### src/rtl/regs_ctrl.sv
// regs_ctrl: command-side controller for a regs register file.
// Takes read/write commands over valid/ready, returns read data over a second
// valid/ready channel, and runs a clear sweep that zeroes every entry.
module regs_ctrl #(
  parameter int unsigned REGS_WIDTH      = 8,
  parameter int unsigned REGS_WIDTH_ADDR = 4
) (
  input  logic                       i_clk,
  input  logic                       i_rst,
  // Command channel
  input  logic                       i_cmd_valid,
  output logic                       o_cmd_ready,
  input  logic                       i_cmd_wr,
  input  logic [REGS_WIDTH_ADDR-1:0] i_cmd_addr,
  input  logic [REGS_WIDTH-1:0]      i_cmd_data,
  // Response channel
  output logic                       o_rsp_valid,
  input  logic                       i_rsp_ready,
  output logic [REGS_WIDTH-1:0]      o_rsp_data,
  output logic [REGS_WIDTH_ADDR-1:0] o_rsp_addr,
  // Clear sweep / status
  input  logic                       i_clr,
  output logic                       o_busy,
  // Register file side
  output logic                       o_rf_wt_en,
  output logic [REGS_WIDTH_ADDR-1:0] o_rf_wt_addr,
  output logic [REGS_WIDTH-1:0]      o_rf_wt_data,
  output logic [REGS_WIDTH_ADDR-1:0] o_rf_rd_addr,
  input  logic [REGS_WIDTH-1:0]      i_rf_rd_data
);

  localparam logic [REGS_WIDTH_ADDR-1:0] LastAddr = '1;

  typedef enum logic [1:0] {
    StIdle,
    StRd,
    StRsp,
    StClr
  } state_e;

  state_e                     state_q, state_d;
  logic                       rsp_valid_q, rsp_valid_d;
  logic [REGS_WIDTH-1:0]      rsp_data_q, rsp_data_d;
  logic [REGS_WIDTH_ADDR-1:0] rsp_addr_q, rsp_addr_d;
  logic                       wt_en_q, wt_en_d;
  logic [REGS_WIDTH_ADDR-1:0] wt_addr_q, wt_addr_d;
  logic [REGS_WIDTH-1:0]      wt_data_q, wt_data_d;
  logic [REGS_WIDTH_ADDR-1:0] rd_addr_q, rd_addr_d;
  // Address being written by the sweep in the current cycle.
  logic [REGS_WIDTH_ADDR-1:0] clr_cnt_q, clr_cnt_d;

  // Clear takes priority, so ready drops whenever a sweep is requested.
  assign o_cmd_ready = (state_q == StIdle) && !i_clr && !i_rst;
  assign o_busy      = (state_q != StIdle);

  // Next-state and registered-output logic; write enable is a single-cycle pulse.
  always_comb begin
    state_d     = state_q;
    rsp_valid_d = rsp_valid_q;
    rsp_data_d  = rsp_data_q;
    rsp_addr_d  = rsp_addr_q;
    wt_en_d     = 1'b0;
    wt_addr_d   = wt_addr_q;
    wt_data_d   = wt_data_q;
    rd_addr_d   = rd_addr_q;
    clr_cnt_d   = clr_cnt_q;

    case (state_q)
      StIdle: begin
        if (i_clr) begin
          // First sweep write is issued straight away so entries 0..N-1 land
          // in the N cycles following the request.
          clr_cnt_d = '0;
          wt_en_d   = 1'b1;
          wt_addr_d = '0;
          wt_data_d = '0;
          state_d   = StClr;
        end else if (i_cmd_valid) begin
          if (i_cmd_wr) begin
            wt_en_d   = 1'b1;
            wt_addr_d = i_cmd_addr;
            wt_data_d = i_cmd_data;
          end else begin
            rd_addr_d  = i_cmd_addr;
            rsp_addr_d = i_cmd_addr;
            state_d    = StRd;
          end
        end
      end

      StRd: begin
        rsp_data_d  = i_rf_rd_data;
        rsp_valid_d = 1'b1;
        state_d     = StRsp;
      end

      StRsp: begin
        if (i_rsp_ready) begin
          rsp_valid_d = 1'b0;
          state_d     = StIdle;
        end
      end

      StClr: begin
        if (clr_cnt_q == LastAddr) begin
          state_d = StIdle;
        end else begin
          clr_cnt_d = clr_cnt_q + 1'b1;
          wt_en_d   = 1'b1;
          wt_addr_d = clr_cnt_q + 1'b1;
          wt_data_d = '0;
        end
      end

      default: state_d = StIdle;
    endcase
  end

  // State and output registers with synchronous reset that aborts any activity.
  always_ff @(posedge i_clk) begin
    if (i_rst) begin
      state_q     <= StIdle;
      rsp_valid_q <= 1'b0;
      rsp_data_q  <= '0;
      rsp_addr_q  <= '0;
      wt_en_q     <= 1'b0;
      wt_addr_q   <= '0;
      wt_data_q   <= '0;
      rd_addr_q   <= '0;
      clr_cnt_q   <= '0;
    end else begin
      state_q     <= state_d;
      rsp_valid_q <= rsp_valid_d;
      rsp_data_q  <= rsp_data_d;
      rsp_addr_q  <= rsp_addr_d;
      wt_en_q     <= wt_en_d;
      wt_addr_q   <= wt_addr_d;
      wt_data_q   <= wt_data_d;
      rd_addr_q   <= rd_addr_d;
      clr_cnt_q   <= clr_cnt_d;
    end
  end

  assign o_rsp_valid  = rsp_valid_q;
  assign o_rsp_data   = rsp_data_q;
  assign o_rsp_addr   = rsp_addr_q;
  assign o_rf_wt_en   = wt_en_q;
  assign o_rf_wt_addr = wt_addr_q;
  assign o_rf_wt_data = wt_data_q;
  assign o_rf_rd_addr = rd_addr_q;

endmodule
### config.mk
export PLATFORM = ihp-sg13g2
export DESIGN_NAME = regs_ctrl
export DESIGN_NICKNAME = d
export VERILOG_FILES = /design/src/rtl/regs_ctrl.sv
export SDC_FILE = /design/constraint.sdc
export NUM_CORES = 1
export LEC_CHECK = 0
export BUFFER_PORTS_ARGS = -buffer_cell sg13g2_buf_4
export CORE_MARGIN = 17
export CORE_UTILIZATION = 25
export CTS_BUF_LIST = sg13g2_buf_4 sg13g2_buf_8
export DETAILED_ROUTE_END_ITERATION = 16
export GPL_TIMING_DRIVEN = 0
export SLEW_MARGIN = 20
export SYNTH_ARGS = -nofsm -noshare
export SYNTH_HDL_FRONTEND = slang
export SYNTH_SLANG_ARGS = --single-unit
export TNS_END_PERCENT = 1
### constraint.sdc
create_clock -name i_clk -period 1.4 [get_ports i_clk]
set_input_delay 0.28 -clock i_clk [delete_from_list [all_inputs] [get_ports i_clk]]
set_output_delay 0.28 -clock i_clk [all_outputs]
set_load 0.01 [all_outputs]
-- Word level (Yosys, flattened, before mapping)
Cells that the tools add are included.
- add/sub/neg operators: 1
- eq/ne operators: 11
- muxes and demuxes: 25
- bitwise operators: 2
- reduce and logical (&&, ||, !) cells: 13
- operators with widths (cell ; number):
    $mux 8 ; 4
    $mux 4 ; 5
    $pmux 4 s2 ; 2
    $pmux 8 s2 ; 1
    $reduce_and 4->1 ; 3
    $mux 2 ; 5
    $ne 3x3->1 const B ; 3
    $ne 2x2->1 const B ; 4
    $pmux 2 s4 ; 1
    $reduce_bool 2->1 ; 3
    $mux 1 ; 5
    $add 4x1->4 const B ; 1
    $eq 2x2->1 const B ; 2
    $eq 4x4->1 const B ; 1
    $pmux 1 s2 ; 2
    $reduce_and 3->1 ; 1
    $eq 2x1->1 const B ; 1
    $logic_and 1x1->1 ; 2
    $logic_not 1->1 ; 2
    $logic_not 2->1 ; 1
    $not 1->1 ; 2
    $reduce_and 2->1 ; 1
- register bits: 32
- output and inout bits: 32
- word-level logic and storage cells: 60

-- Longest topological paths before layout
Gate-level depths: netlist of the first run.
- depth after elaboration: 4
- mapped depth: 7
- gate-level depth less buffers: 4

-- Worst setup path before layout of the first run
No wires, ideal clock.
- path type: reg2reg
- from: register clr_cnt_q[0]
- to: register wt_addr_q[3], in the netlist o_rf_wt_addr[3]
- setup time: 0.138 ns
- data arrival time: 0.854 ns
- setup slack: 0.408 ns
- stages on the path, launching flop included: 7
- cell sequence: dfrbpq_1 nand4_1 a22oi_1 buf_4 buf_8 a21oi_2 a221oi_1
- longest elaborated chain between the ends: 3
- RTL lines (element ; line ; text):
    from (decl) ; 50 ; logic [REGS_WIDTH_ADDR-1:0] clr_cnt_q, clr_cnt_d;
    from (signal assigned) ; 140 ; clr_cnt_q <= clr_cnt_d;
    $add 4x1->4 or $eq 4x4->1 (tied branches) ; 110, 105 ;
    $mux 4 or $ne 2x2->1 (tied branches) ; -- ;
    $pmux 4 s2 or $reduce_and 4->1 (tied branches) ; -- ;
    to (signal assigned) ; 137 ; wt_addr_q <= wt_addr_d;
    to (decl) ; 46 ; logic [REGS_WIDTH_ADDR-1:0] wt_addr_q, wt_addr_d;
Parallel ways exist; a longest one is shown, timed or not. The select of a mux whose other input is x is not followed.
A chain may end at the register's enable or synchronous reset.

-- Worst setup path in the final report of the first run
- from: register state_q[1]
- to: register wt_data_q[4], in the netlist o_rf_wt_data[4]
- longest elaborated chain between the ends: 3
- RTL lines (element ; line ; text):
    from (decl) ; 41 ; state_e state_q, state_d;
    from (signal assigned) ; 122 ; state_q <= StIdle;
    from (signal assigned) ; 132 ; state_q <= state_d;
    $eq 2x2->1 or $logic_not 2->1 (tied branches) ; 68 ; case (state_q)
    $ne 2x2->1 (no source line) (tied with other cells) ; -- ;
    $reduce_and 4->1 (no source line) ; -- ;
    to (signal assigned) ; 138 ; wt_data_q <= wt_data_d;
    to (decl) ; 47 ; logic [REGS_WIDTH-1:0] wt_data_q, wt_data_d;
Parallel ways exist; a longest one is shown, timed or not.

==> results of run 1 <==
synth_stat cells (3+ instances only):
cell,n,area (sq um)
inv_1,6,32.7
o21ai_1,3,27.2
nand3b_1,11,140
a21oi_1,24,218
a221oi_1,3,43.5
nand2b_1,3,27.2
xor2_1,3,43.5
and2_1,7,63.5
buf_8,5,118
a22oi_1,3,32.5
mux2_1,4,72.6
buf_1,7,50.8
a21o_1,4,50.8
nand2_1,29,210
dfrbpq_1,32,1570
nor2b_1,4,36.3
nor2_1,7,50.8
worst max-delay path: stages, from the launching register on:
cell	delay [ns]
dfrbpq_1	0.19
buf_4	0.11
and2_2	0.11
buf_8	0.07
buf_4	0.10
a22oi_1	0.07
buf_4	0.12
buf_8	0.08
buf_4	0.10
nand3b_1	0.11
a21oi_1	0.08
placed cells by master (no fill, tap or decap), drive strengths merged, types with 4 or more instances in the layout:
cell and instances:
a21o 4, a21oi 26, and2 7, buf 88, dfrbpq 32, inv 6
mux2 4, nand2 29, nand3b 11, nor2 7, nor2b 4, tiehi 32
power by group:
group          internal, mW  total [mW]  switching, mW
sequential             1.35        1.38         0.0299
combinational         0.279       0.508          0.228
clock                 0.235       0.459          0.224
how the worst min path moves through the flow:
stage                                            start                           end  slack (ns)  cells past startpoint
after global routing                             i_rst     clr_cnt_q[2]$_SDFFE_PP0P_        0.15                      2
after detailed placement  o_rf_wt_data[4]$_SDFFE_PP0P_  o_rf_wt_data[4]$_SDFFE_PP0P_        0.29                      2
after floorplan           o_rf_wt_addr[1]$_SDFFE_PP0P_  o_rf_wt_addr[1]$_SDFFE_PP0P_        0.30                      2
after CTS                                        i_rst     clr_cnt_q[2]$_SDFFE_PP0P_        0.16                      2
final                                            i_rst     clr_cnt_q[2]$_SDFFE_PP0P_        0.17                      2
after global placement    o_rf_wt_data[4]$_SDFFE_PP0P_  o_rf_wt_data[4]$_SDFFE_PP0P_        0.28                      2
metrics by stage:
stage	setup WS [ns]	hold slack [ns]	setup TNS [ns]
finish	0.128	0.173	0
global route	0.00712	0.147	0
CTS	0.0357	0.164	0
detailed placement	-0.134	0.289	-1.17
global placement	0.259	0.285	0
floorplan	0.408	0.298	0
area by class of cell:
cell class                      count  area (sq um)  share of cell area
Tie cell                           32           232              0.0554
Timing Repair Buffer               66           916               0.219
Multi-Input combinational cell    113          1130               0.269
Clock buffer                        9           131              0.0312
Buffer                             13           183              0.0437
Inverter                            6          32.7             0.00780
Sequential cell                    32          1570               0.374
per-layer routing:
layer,track usage,vias to the layer above,routed length [um]
Metal3,0.0678,14,2520
Metal2,0.134,547,3890
Metal1,-,765,-
Metal5,0,-,0
Metal4,0,0,96
timing repair:
action,CTS,global route
setup endpoints to repair,11,11
resized for setup,4,7
hold buffers,0,0
cloned,0,0
kinds of logic after synthesis:
| kind of cell | Yosys count |
|---|---|
| other | 1 |
| AO/OA/AOI/OAI | 39 |
| AND/OR/NAND/NOR | 67 |
| XOR/XNOR | 3 |
| multiplexers | 4 |
| flip-flops | 32 |
| buffers and inverters | 19 |
sequential cells by signal, summed over array words and instances (netlist names):
name,count
o_rf_wt_data,8
o_rsp_data,8
clr_cnt_q,4
o_rf_rd_addr,4
o_rf_wt_addr,4
state_q,2
o_rf_wt_en,1
o_rsp_valid,1
==> results.py, run 1 <==
metrics = {
    "grt": {
        "grt_pass1_wl_um": 10300,
        "overflow": 0,
        "antenna_found_initial": 0,
        "grt_pass1_vias": 1444,
        "grt_use_total": 0.0484,
        "grt_max_degree": 9,
    },
    "synthesis": {
        "synthMuxAreaShare": 0.0250,
        "ys_ff_latch": 32,
        "synth-simple-area-share": 0.206,
        "synth-compound-area-share": 0.138,
        "synthFlopType": "dfrbpq_1",
        "ys_seq_area_frac": 0.540,
        "ys_types": 25,
        "syn_inst": 165,
        "netlist_area_sq_um": 2900,
        "synthXorXnorAreaFrac": 0.0150,
        "synth_comb_area_leader": "simple AND/OR/NAND/NOR gates",
        "yosys_warnings": 1,
        "syn_area_per_cell_sq_um": 17.6,
    },
    "critical_path": {
        "startpoint": "state_q[1]$_SDFFE_PP0P_",
        "crit_path_end": "o_rf_wt_data[4]$_SDFFE_PP0P_",
        "crit_path_start_kind": "flip-flop",
        "r2r-end": "o_rf_wt_data[4]$_SDFFE_PP0P_",
        "worstSetupPathType": "reg2reg",
        "worstRegToRegCells": 10,
        "crit_path_max_fanout": 8,
        "timing.rr.start": "state_q[1]$_SDFFE_PP0P_",
        "required_ns": 1.50,
        "arrival_ns": 1.37,
        "r2r_slack_ns": 0.13,
        "end_kind": "flip-flop",
    },
    "power_and_ir_drop": {
        "finalPower_mw": 2.35,
        "p_leak_nw": 471,
        "peakVddDrop_mv": 10.4,
        "p_per_area_nw_per_um2": 561,
    },
    "sta": {
        "rsz0062_at_grt": "no",
        "hold_violations": 0,
        "finClkSkew_ns": 0.00436,
        "worstMarginPinSlew_ns": 0.251,
        "fin_crit_ns": 1.27,
        "drv_fanout": 0,
        "max_freq_mhz": 786,
        "timing.final.crit_share": 0.909,
        "maxSlewHeadroom": 0.900,
        "setup_viol": 0,
        "drv_slew": 0,
    },
    "cts": {
        "cts_setup_buffers": 0,
        "clk_path_buf_depth": 2,
        "clk_latency_ns": 0.22,
        "clk_pin_slew_ns": 0.04,
        "cts.sinks": 32,
        "h-tree-depth": 3,
        "root_buffer": "buf_4",
        "cts_buffers": 9,
        "cts_tree": "done",
    },
    "layout": {
        "diodes": 0,
        "fin_nets": 299,
        "utilization": 0.370,
        "num-fill-cells": 735,
        "finalInstanceArea_sq_um": 4190,
        "drive_gt1_frac": 0.299,
        "final_cells": 271,
        "area_delta_synth_final_pct": 44.2,
    },
    "detailed_routing": {
        "drt_first_pass_iters": 4,
        "post_drt_via_cell_ratio": 4.89,
        "drt-total-wl_um": 6510,
        "drt-initial-drc-count": 65,
        "drc": 0,
        "vias": 1326,
        "drtAntennaViolNets": 0,
        "wl_per_cell_um": 24.0,
    },
    "worst_hold_path": {
        "hold_class": "in2reg",
    },
    "placement": {
        "place.gp.congestion": 0.485,
        "hpwl_um": 5220,
        "io_buffer_count": 56,
        "dpl_cell_area_sq_um": 4020,
        "place_inst": 262,
    },
    "floorplanning": {
        "dieHeight_um": 142,
        "core_sq_um": 11300,
        "start_util": 0.256,
        "tap_cells": 0,
        "die_area_sq_um": 20100,
        "die_w_um": 142,
        "num_rows": 28,
        "num_io_pins": 58,
    },
    "run_status": {
        "status": "finished clean",
    },
    "job": {
        "maxCapViolations": 0,
    },
}
Power figures use the tool's default switching activity.
==> run 2, diff against run 1 <==
- ABC_AREA: default -> 1
==> results.py, run 2 <==
metrics = {
    "run_status": {
        "status": "finished clean",
    },
    "sta": {
        "maxSlewHeadroom": 0.889,
        "drv_fanout": 0,
        "worstMarginPinSlew_ns": 0.279,
        "setup_ws_ns": 0.176,
        "fin_crit_ns": 1.22,
        "setup_viol": 0,
        "timing.final.crit_share": 0.874,
        "finClkSkew_ns": 0.00203,
        "rsz0062_at_grt": "no",
        "finalSetupTns_ns": 0,
        "max_freq_mhz": 817,
        "hold_violations": 0,
        "timing.hold.ws_ns": 0.218,
        "drv_slew": 0,
    },
    "synthesis": {
        "yosys.area.top_type": "dfrbpq_1",
        "synthXorXnorAreaFrac": 0,
        "ys_top_cells_by_count": "dfrbpq_1, nand2_1, inv_1",
        "yosys_warnings": 1,
        "synth_comb_area_leader": "simple AND/OR/NAND/NOR gates",
        "ys_types": 22,
        "ys_seq_area_frac": 0.505,
        "yosysMostFrequentCell": "dfrbpq_1",
        "syn_inst": 203,
        "synthTopCellsByArea": "dfrbpq_1, nor2_2, nand2_2, nand2_1, a21oi_1",
        "synth-compound-area-share": 0.103,
        "synth-simple-area-share": 0.281,
        "netlist_area_sq_um": 3100,
        "synthMuxAreaShare": 0,
        "yosysTopAreaCellShare": 0.505,
        "synthFlopType": "dfrbpq_1",
        "syn_area_per_cell_sq_um": 15.3,
        "ys_ff_latch": 32,
    },
    "layout": {
        "utilization": 0.368,
        "final_common_cell": "buf_4",
        "final_cell_mix": "buf_4, dfrbpq_1, tiehi",
        "final_cells": 306,
        "drive_gt1_frac": 0.392,
        "fin_nets": 334,
        "area_delta_synth_final_pct": 39.3,
        "num-fill-cells": 781,
        "diodes": 0,
    },
    "critical_path": {
        "r2r-end": "o_rf_wt_data[5]$_SDFFE_PP0P_",
        "worstSetupPathType": "reg2reg",
        "worstRegToRegCells": 9,
        "crit_path_max_fanout": 8,
        "arrival_ns": 1.33,
        "crit_path_start_kind": "flip-flop",
        "timing.rr.start": "state_q[1]$_SDFFE_PP0P_",
        "worstPathCellList": "nand2_2 > inv_4 > nand2_2 > nand4_1 > buf_4 > buf_8 > buf_1 > nor2_2 > nor2_2",
        "slowest_delay_ns": 0.24,
        "end_kind": "flip-flop",
        "crit_path_end": "o_rf_wt_data[5]$_SDFFE_PP0P_",
        "slowest_stage": "dfrbpq_1",
        "startpoint": "state_q[1]$_SDFFE_PP0P_",
        "r2r_slack_ns": 0.18,
        "required_ns": 1.51,
    },
    "detailed_routing": {
        "drtAntennaViolNets": 0,
        "post_drt_via_cell_ratio": 4.73,
        "drt-initial-drc-count": 87,
        "drt_first_pass_iters": 4,
        "drt-total-wl_um": 6690,
        "vias": 1447,
        "wl_per_cell_um": 21.9,
        "drc": 0,
    },
    "grt": {
        "grt_pass1_wl_um": 10300,
        "grt_pass1_vias": 1543,
        "grt_max_degree": 9,
        "overflow": 0,
        "antenna_found_initial": 0,
        "grt_use_total": 0.0456,
    },
    "floorplanning": {
        "start_util": 0.264,
        "tap_cells": 0,
        "num_io_pins": 58,
        "die_w_um": 145,
        "die_area_sq_um": 21100,
        "dieHeight_um": 145,
        "num_rows": 28,
        "core_sq_um": 11700,
    },
    "worst_hold_path": {
        "hold_class": "in2reg",
    },
    "cts": {
        "cts_setup_buffers": 0,
        "clk_pin_slew_ns": 0.04,
        "hold_buffers": 0,
        "cts.sinks": 32,
        "clk_latency_ns": 0.22,
        "root_buffer": "buf_4",
        "cts_buffers": 9,
        "cts_resized": 0,
        "cts_tree": "done",
        "h-tree-depth": 3,
        "clk_path_buf_depth": 2,
    },
    "power_and_ir_drop": {
        "peakVddDrop_mv": 9.41,
        "p_leak_nw": 486,
        "p_per_area_nw_per_um2": 616,
    },
    "placement": {
        "pre_cts_ws_ns": 0.112,
        "place_inst": 297,
        "io_buffer_count": 56,
        "place.gp.congestion": 0.491,
        "hpwl_um": 5460,
    },
    "job": {
        "maxCapViolations": 0,
    },
}
==> run 2: changes by cell type in the layout (fill, tap and decap cells not counted), sizes merged, moves of 5 or more <==
cell    previous run  this run
nor2               7        35
inv                6        27
nand2             29        49
nand3b            11         0
o21ai              3        13
and2               7         0
a21oi             26        21
==> run 2: worst max-delay path: cells and delay by family (launching register included) <==
kind | cells | cell delay (ns)
buf+inv | 4 | 0.51
flops | 1 | 0.24
simple gates | 5 | 0.36
==> run 2: cell type report <==
cell class | count | area [sq um] | share of cell area
plain buffers | 13 | 181 | 0.0420
clock buffers | 9 | 131 | 0.0302
tie cells | 32 | 232 | 0.0537
repair buffers | 63 | 864 | 0.200
flip-flops and latches | 32 | 1570 | 0.363
inverters | 27 | 154 | 0.0357
multi-input cells | 130 | 1190 | 0.276
==> run 2: how the worst min path moves through the flow <==
stage | startpoint | endpoint | slack (ns) | cells after the start
final | i_rf_rd_data[2] | o_rsp_data[2]$_SDFFE_PP0P_ | 0.22 | 3
after global routing | i_rf_rd_data[0] | o_rsp_data[0]$_SDFFE_PP0P_ | 0.20 | 3
after CTS | i_rf_rd_data[2] | o_rsp_data[2]$_SDFFE_PP0P_ | 0.21 | 3
after detailed placement | o_rf_rd_addr[0]$_SDFFE_PP0P_ | o_rf_rd_addr[0]$_SDFFE_PP0P_ | 0.30 | 2
after global placement | o_rf_rd_addr[2]$_SDFFE_PP0P_ | o_rf_rd_addr[2]$_SDFFE_PP0P_ | 0.29 | 2
after floorplan | clr_cnt_q[3]$_SDFFE_PP0P_ | clr_cnt_q[3]$_SDFFE_PP0P_ | 0.29 | 2
==> run 2: cell families (layout without fill, tap and decap cells) <==
logic type / after synthesis / in the layout
other cells: 1 / 32
buf+inv: 40 / 112
simple gates: 95 / 95
flops: 32 / 32
compound gates: 35 / 35
==> run 2: routing by layer <==
layer   wire [um]  vias to the layer above  part of all wire  GRT usage
Metal1          -                      828                 -          -
Metal2       3740                      611              0.56      0.117
Metal3       2920                        8              0.44     0.0708
Metal4         27                        0            0.0040          0
Metal5          0                        -                 0          0
==> run 2: through the flow <==
stage          area, sq um  power [mW]
6_report              4320        2.66
5_1_grt               4320        2.81
4_1_cts               4320        2.70
3_5_place_dp          4190        2.24
3_3_place_gp          4140        2.21
2_1_floorplan         3330        1.91
==> run 2: where the power goes <==
part	switching (mW)	internal, mW
Clock	0.216	0.235
Combinational	0.349	0.365
Sequential	0.0638	1.43
Total	0.629	2.03
==> run 3, diff against run 2 <==
- REMOVE_ABC_BUFFERS: default -> 1
==> results.py, run 3 (synthesis results as in run 2) <==
metrics = {
    "detailed_routing": {
        "post_drt_via_cell_ratio": 4.74,
        "drc": 0,
        "vias": 1422,
        "drt_first_pass_iters": 4,
        "drtAntennaViolNets": 0,
        "wl_metal4_um": 21,
        "route.metal3.wl_um": 2930,
        "drt-initial-drc-count": 65,
        "wl_metal2_um": 3390,
        "wl_per_cell_um": 21.1,
        "drt-total-wl_um": 6340,
    },
    "critical_path": {
        "r2r-end": "o_rf_wt_data[1]$_SDFFE_PP0P_",
        "required_ns": 1.51,
        "crit_path_start_kind": "flip-flop",
        "r2r_slack_ns": 0.16,
        "end_kind": "flip-flop",
        "crit_path_max_fanout": 8,
        "worstRegToRegCells": 10,
        "arrival_ns": 1.35,
        "timing.rr.start": "state_q[0]$_SDFFE_PP0P_",
        "worstSetupPathType": "reg2reg",
    },
    "cts": {
        "root_buffer": "buf_4",
        "clk_path_buf_depth": 2,
        "h-tree-depth": 3,
        "cts_tree": "done",
        "clk_pin_slew_ns": 0.04,
        "clk_latency_ns": 0.22,
        "hold_buffers": 0,
        "cts_buffers": 9,
        "cts.sinks": 32,
    },
    "floorplanning": {
        "dieHeight_um": 145,
        "start_util": 0.264,
        "num_io_pins": 58,
        "num_rows": 28,
        "tap_cells": 0,
        "die_w_um": 145,
        "die_area_sq_um": 21100,
        "core_sq_um": 11700,
    },
    "sta": {
        "timing.hold.ws_ns": 0.218,
        "drv_slew": 0,
        "setup_viol": 0,
        "hold_violations": 0,
        "rsz0062_at_grt": "no",
        "finClkSkew_ns": 0.00168,
        "fin_crit_ns": 1.24,
        "maxSlewHeadroom": 0.860,
        "drv_fanout": 0,
        "worstMarginPinSlew_ns": 0.351,
        "timing.final.crit_share": 0.888,
        "max_freq_mhz": 804,
    },
    "layout": {
        "area_delta_synth_final_pct": 35.8,
        "diodes": 0,
        "final_cell_mix": "buf_4, dfrbpq_1, tiehi",
        "multiInputGateArea_sq_um": 1190,
        "fin_nets": 328,
        "num-fill-cells": 780,
        "final_cells": 300,
        "final_common_cell": "buf_4",
        "ff_latch_area_sq_um": 1570,
        "drive_gt1_frac": 0.383,
        "utilization": 0.359,
    },
    "grt": {
        "grt_max_degree": 9,
        "overflow": 0,
        "antenna_found_initial": 0,
        "grt_pass1_wl_um": 9960,
        "grt_use_total": 0.0441,
        "grt_pass1_vias": 1521,
    },
    "run_status": {
        "status": "finished clean",
    },
    "worst_hold_path": {
        "hold_class": "in2reg",
        "hold-path-endpoint": "o_rsp_data[1]$_SDFFE_PP0P_",
        "min-delay-start": "i_rf_rd_data[1]",
        "whs_path_depth": 3,
    },
    "power_and_ir_drop": {
        "p_leak_nw": 492,
        "p_per_area_nw_per_um2": 615,
        "peakVddDrop_mv": 3.59,
        "finalPower_mw": 2.59,
    },
    "job": {
        "maxCapViolations": 0,
    },
    "placement": {
        "hpwl_um": 5150,
        "place_inst": 290,
        "place.gp.congestion": 0.502,
        "io_buffer_count": 57,
    },
}
-- run 3: per-stage QoR --
| step | setup TNS, ns | area [sq um] | setup WS (ns) |
|---|---|---|---|
| finish | 0 | 4210 | 0.157 |
| global placement | -10.49 | 3970 | -0.833 |
| floorplan | -4.13 | 3150 | -0.351 |
| detailed placement | -1.54 | 4060 | -0.294 |
| global route | 0 | 4210 | 0.00503 |
| CTS | 0 | 4200 | 0.00260 |
-- run 3: layout make-up --
type / count / share of cell area
flip-flops and latches: 32 / 0.372
multi-input cells: 130 / 0.283
repair buffers: 70 / 0.223
tie cells: 32 / 0.0551
inverters: 27 / 0.0366
clock buffers: 9 / 0.0310
-- run 3: worst max-delay path: stages, from the launching register on --
cell and delay [ns]:
dfrbpq_1 0.23, nand2_2 0.12, inv_4 0.07, nand2_2 0.06, nand4_1 0.06, buf_4 0.14
buf_2 0.16, buf_4 0.16, nand2_1 0.06, nand2_1 0.04, nor2_1 0.03
-- run 3: how the worst max path moves through the flow --
stage | slack (ns) | depth (start not counted) | end | from
CTS | 0.003 | 10 | o_rf_wt_data[1]$_SDFFE_PP0P_ | state_q[0]$_SDFFE_PP0P_
detailed placement | -0.29 | 11 | o_rf_wt_data[1]$_SDFFE_PP0P_ | i_cmd_valid
floorplan | -0.35 | 7 | o_rf_wt_addr[3]$_SDFFE_PP0P_ | i_cmd_valid
global placement | -0.83 | 7 | o_rf_wt_data[0]$_SDFFE_PP0P_ | i_cmd_valid
finish | 0.16 | 10 | o_rf_wt_data[1]$_SDFFE_PP0P_ | state_q[0]$_SDFFE_PP0P_
global route | 0.005 | 9 | o_rf_wt_data[0]$_SDFFE_PP0P_ | state_q[0]$_SDFFE_PP0P_
-- run 3: routing by layer --
layer,share of wire,track usage,vias up
Metal3,0.46,0.0762,10
Metal4,0.0033,0,0
Metal1,-,-,815
Metal5,0,0,-
Metal2,0.54,0.103,597
-- run 3: repair_timing --
item,in CTS,in global routing
endpoints found under the setup margin,5,5
setup buffers,1,0
resized for setup,2,3
-- run 3: report_power, final --
part | switching, mW | total (mW) | internal [mW]
registers | 0.0635 | 1.50 | 1.43
logic | 0.330 | 0.647 | 0.317
clock network | 0.212 | 0.447 | 0.234
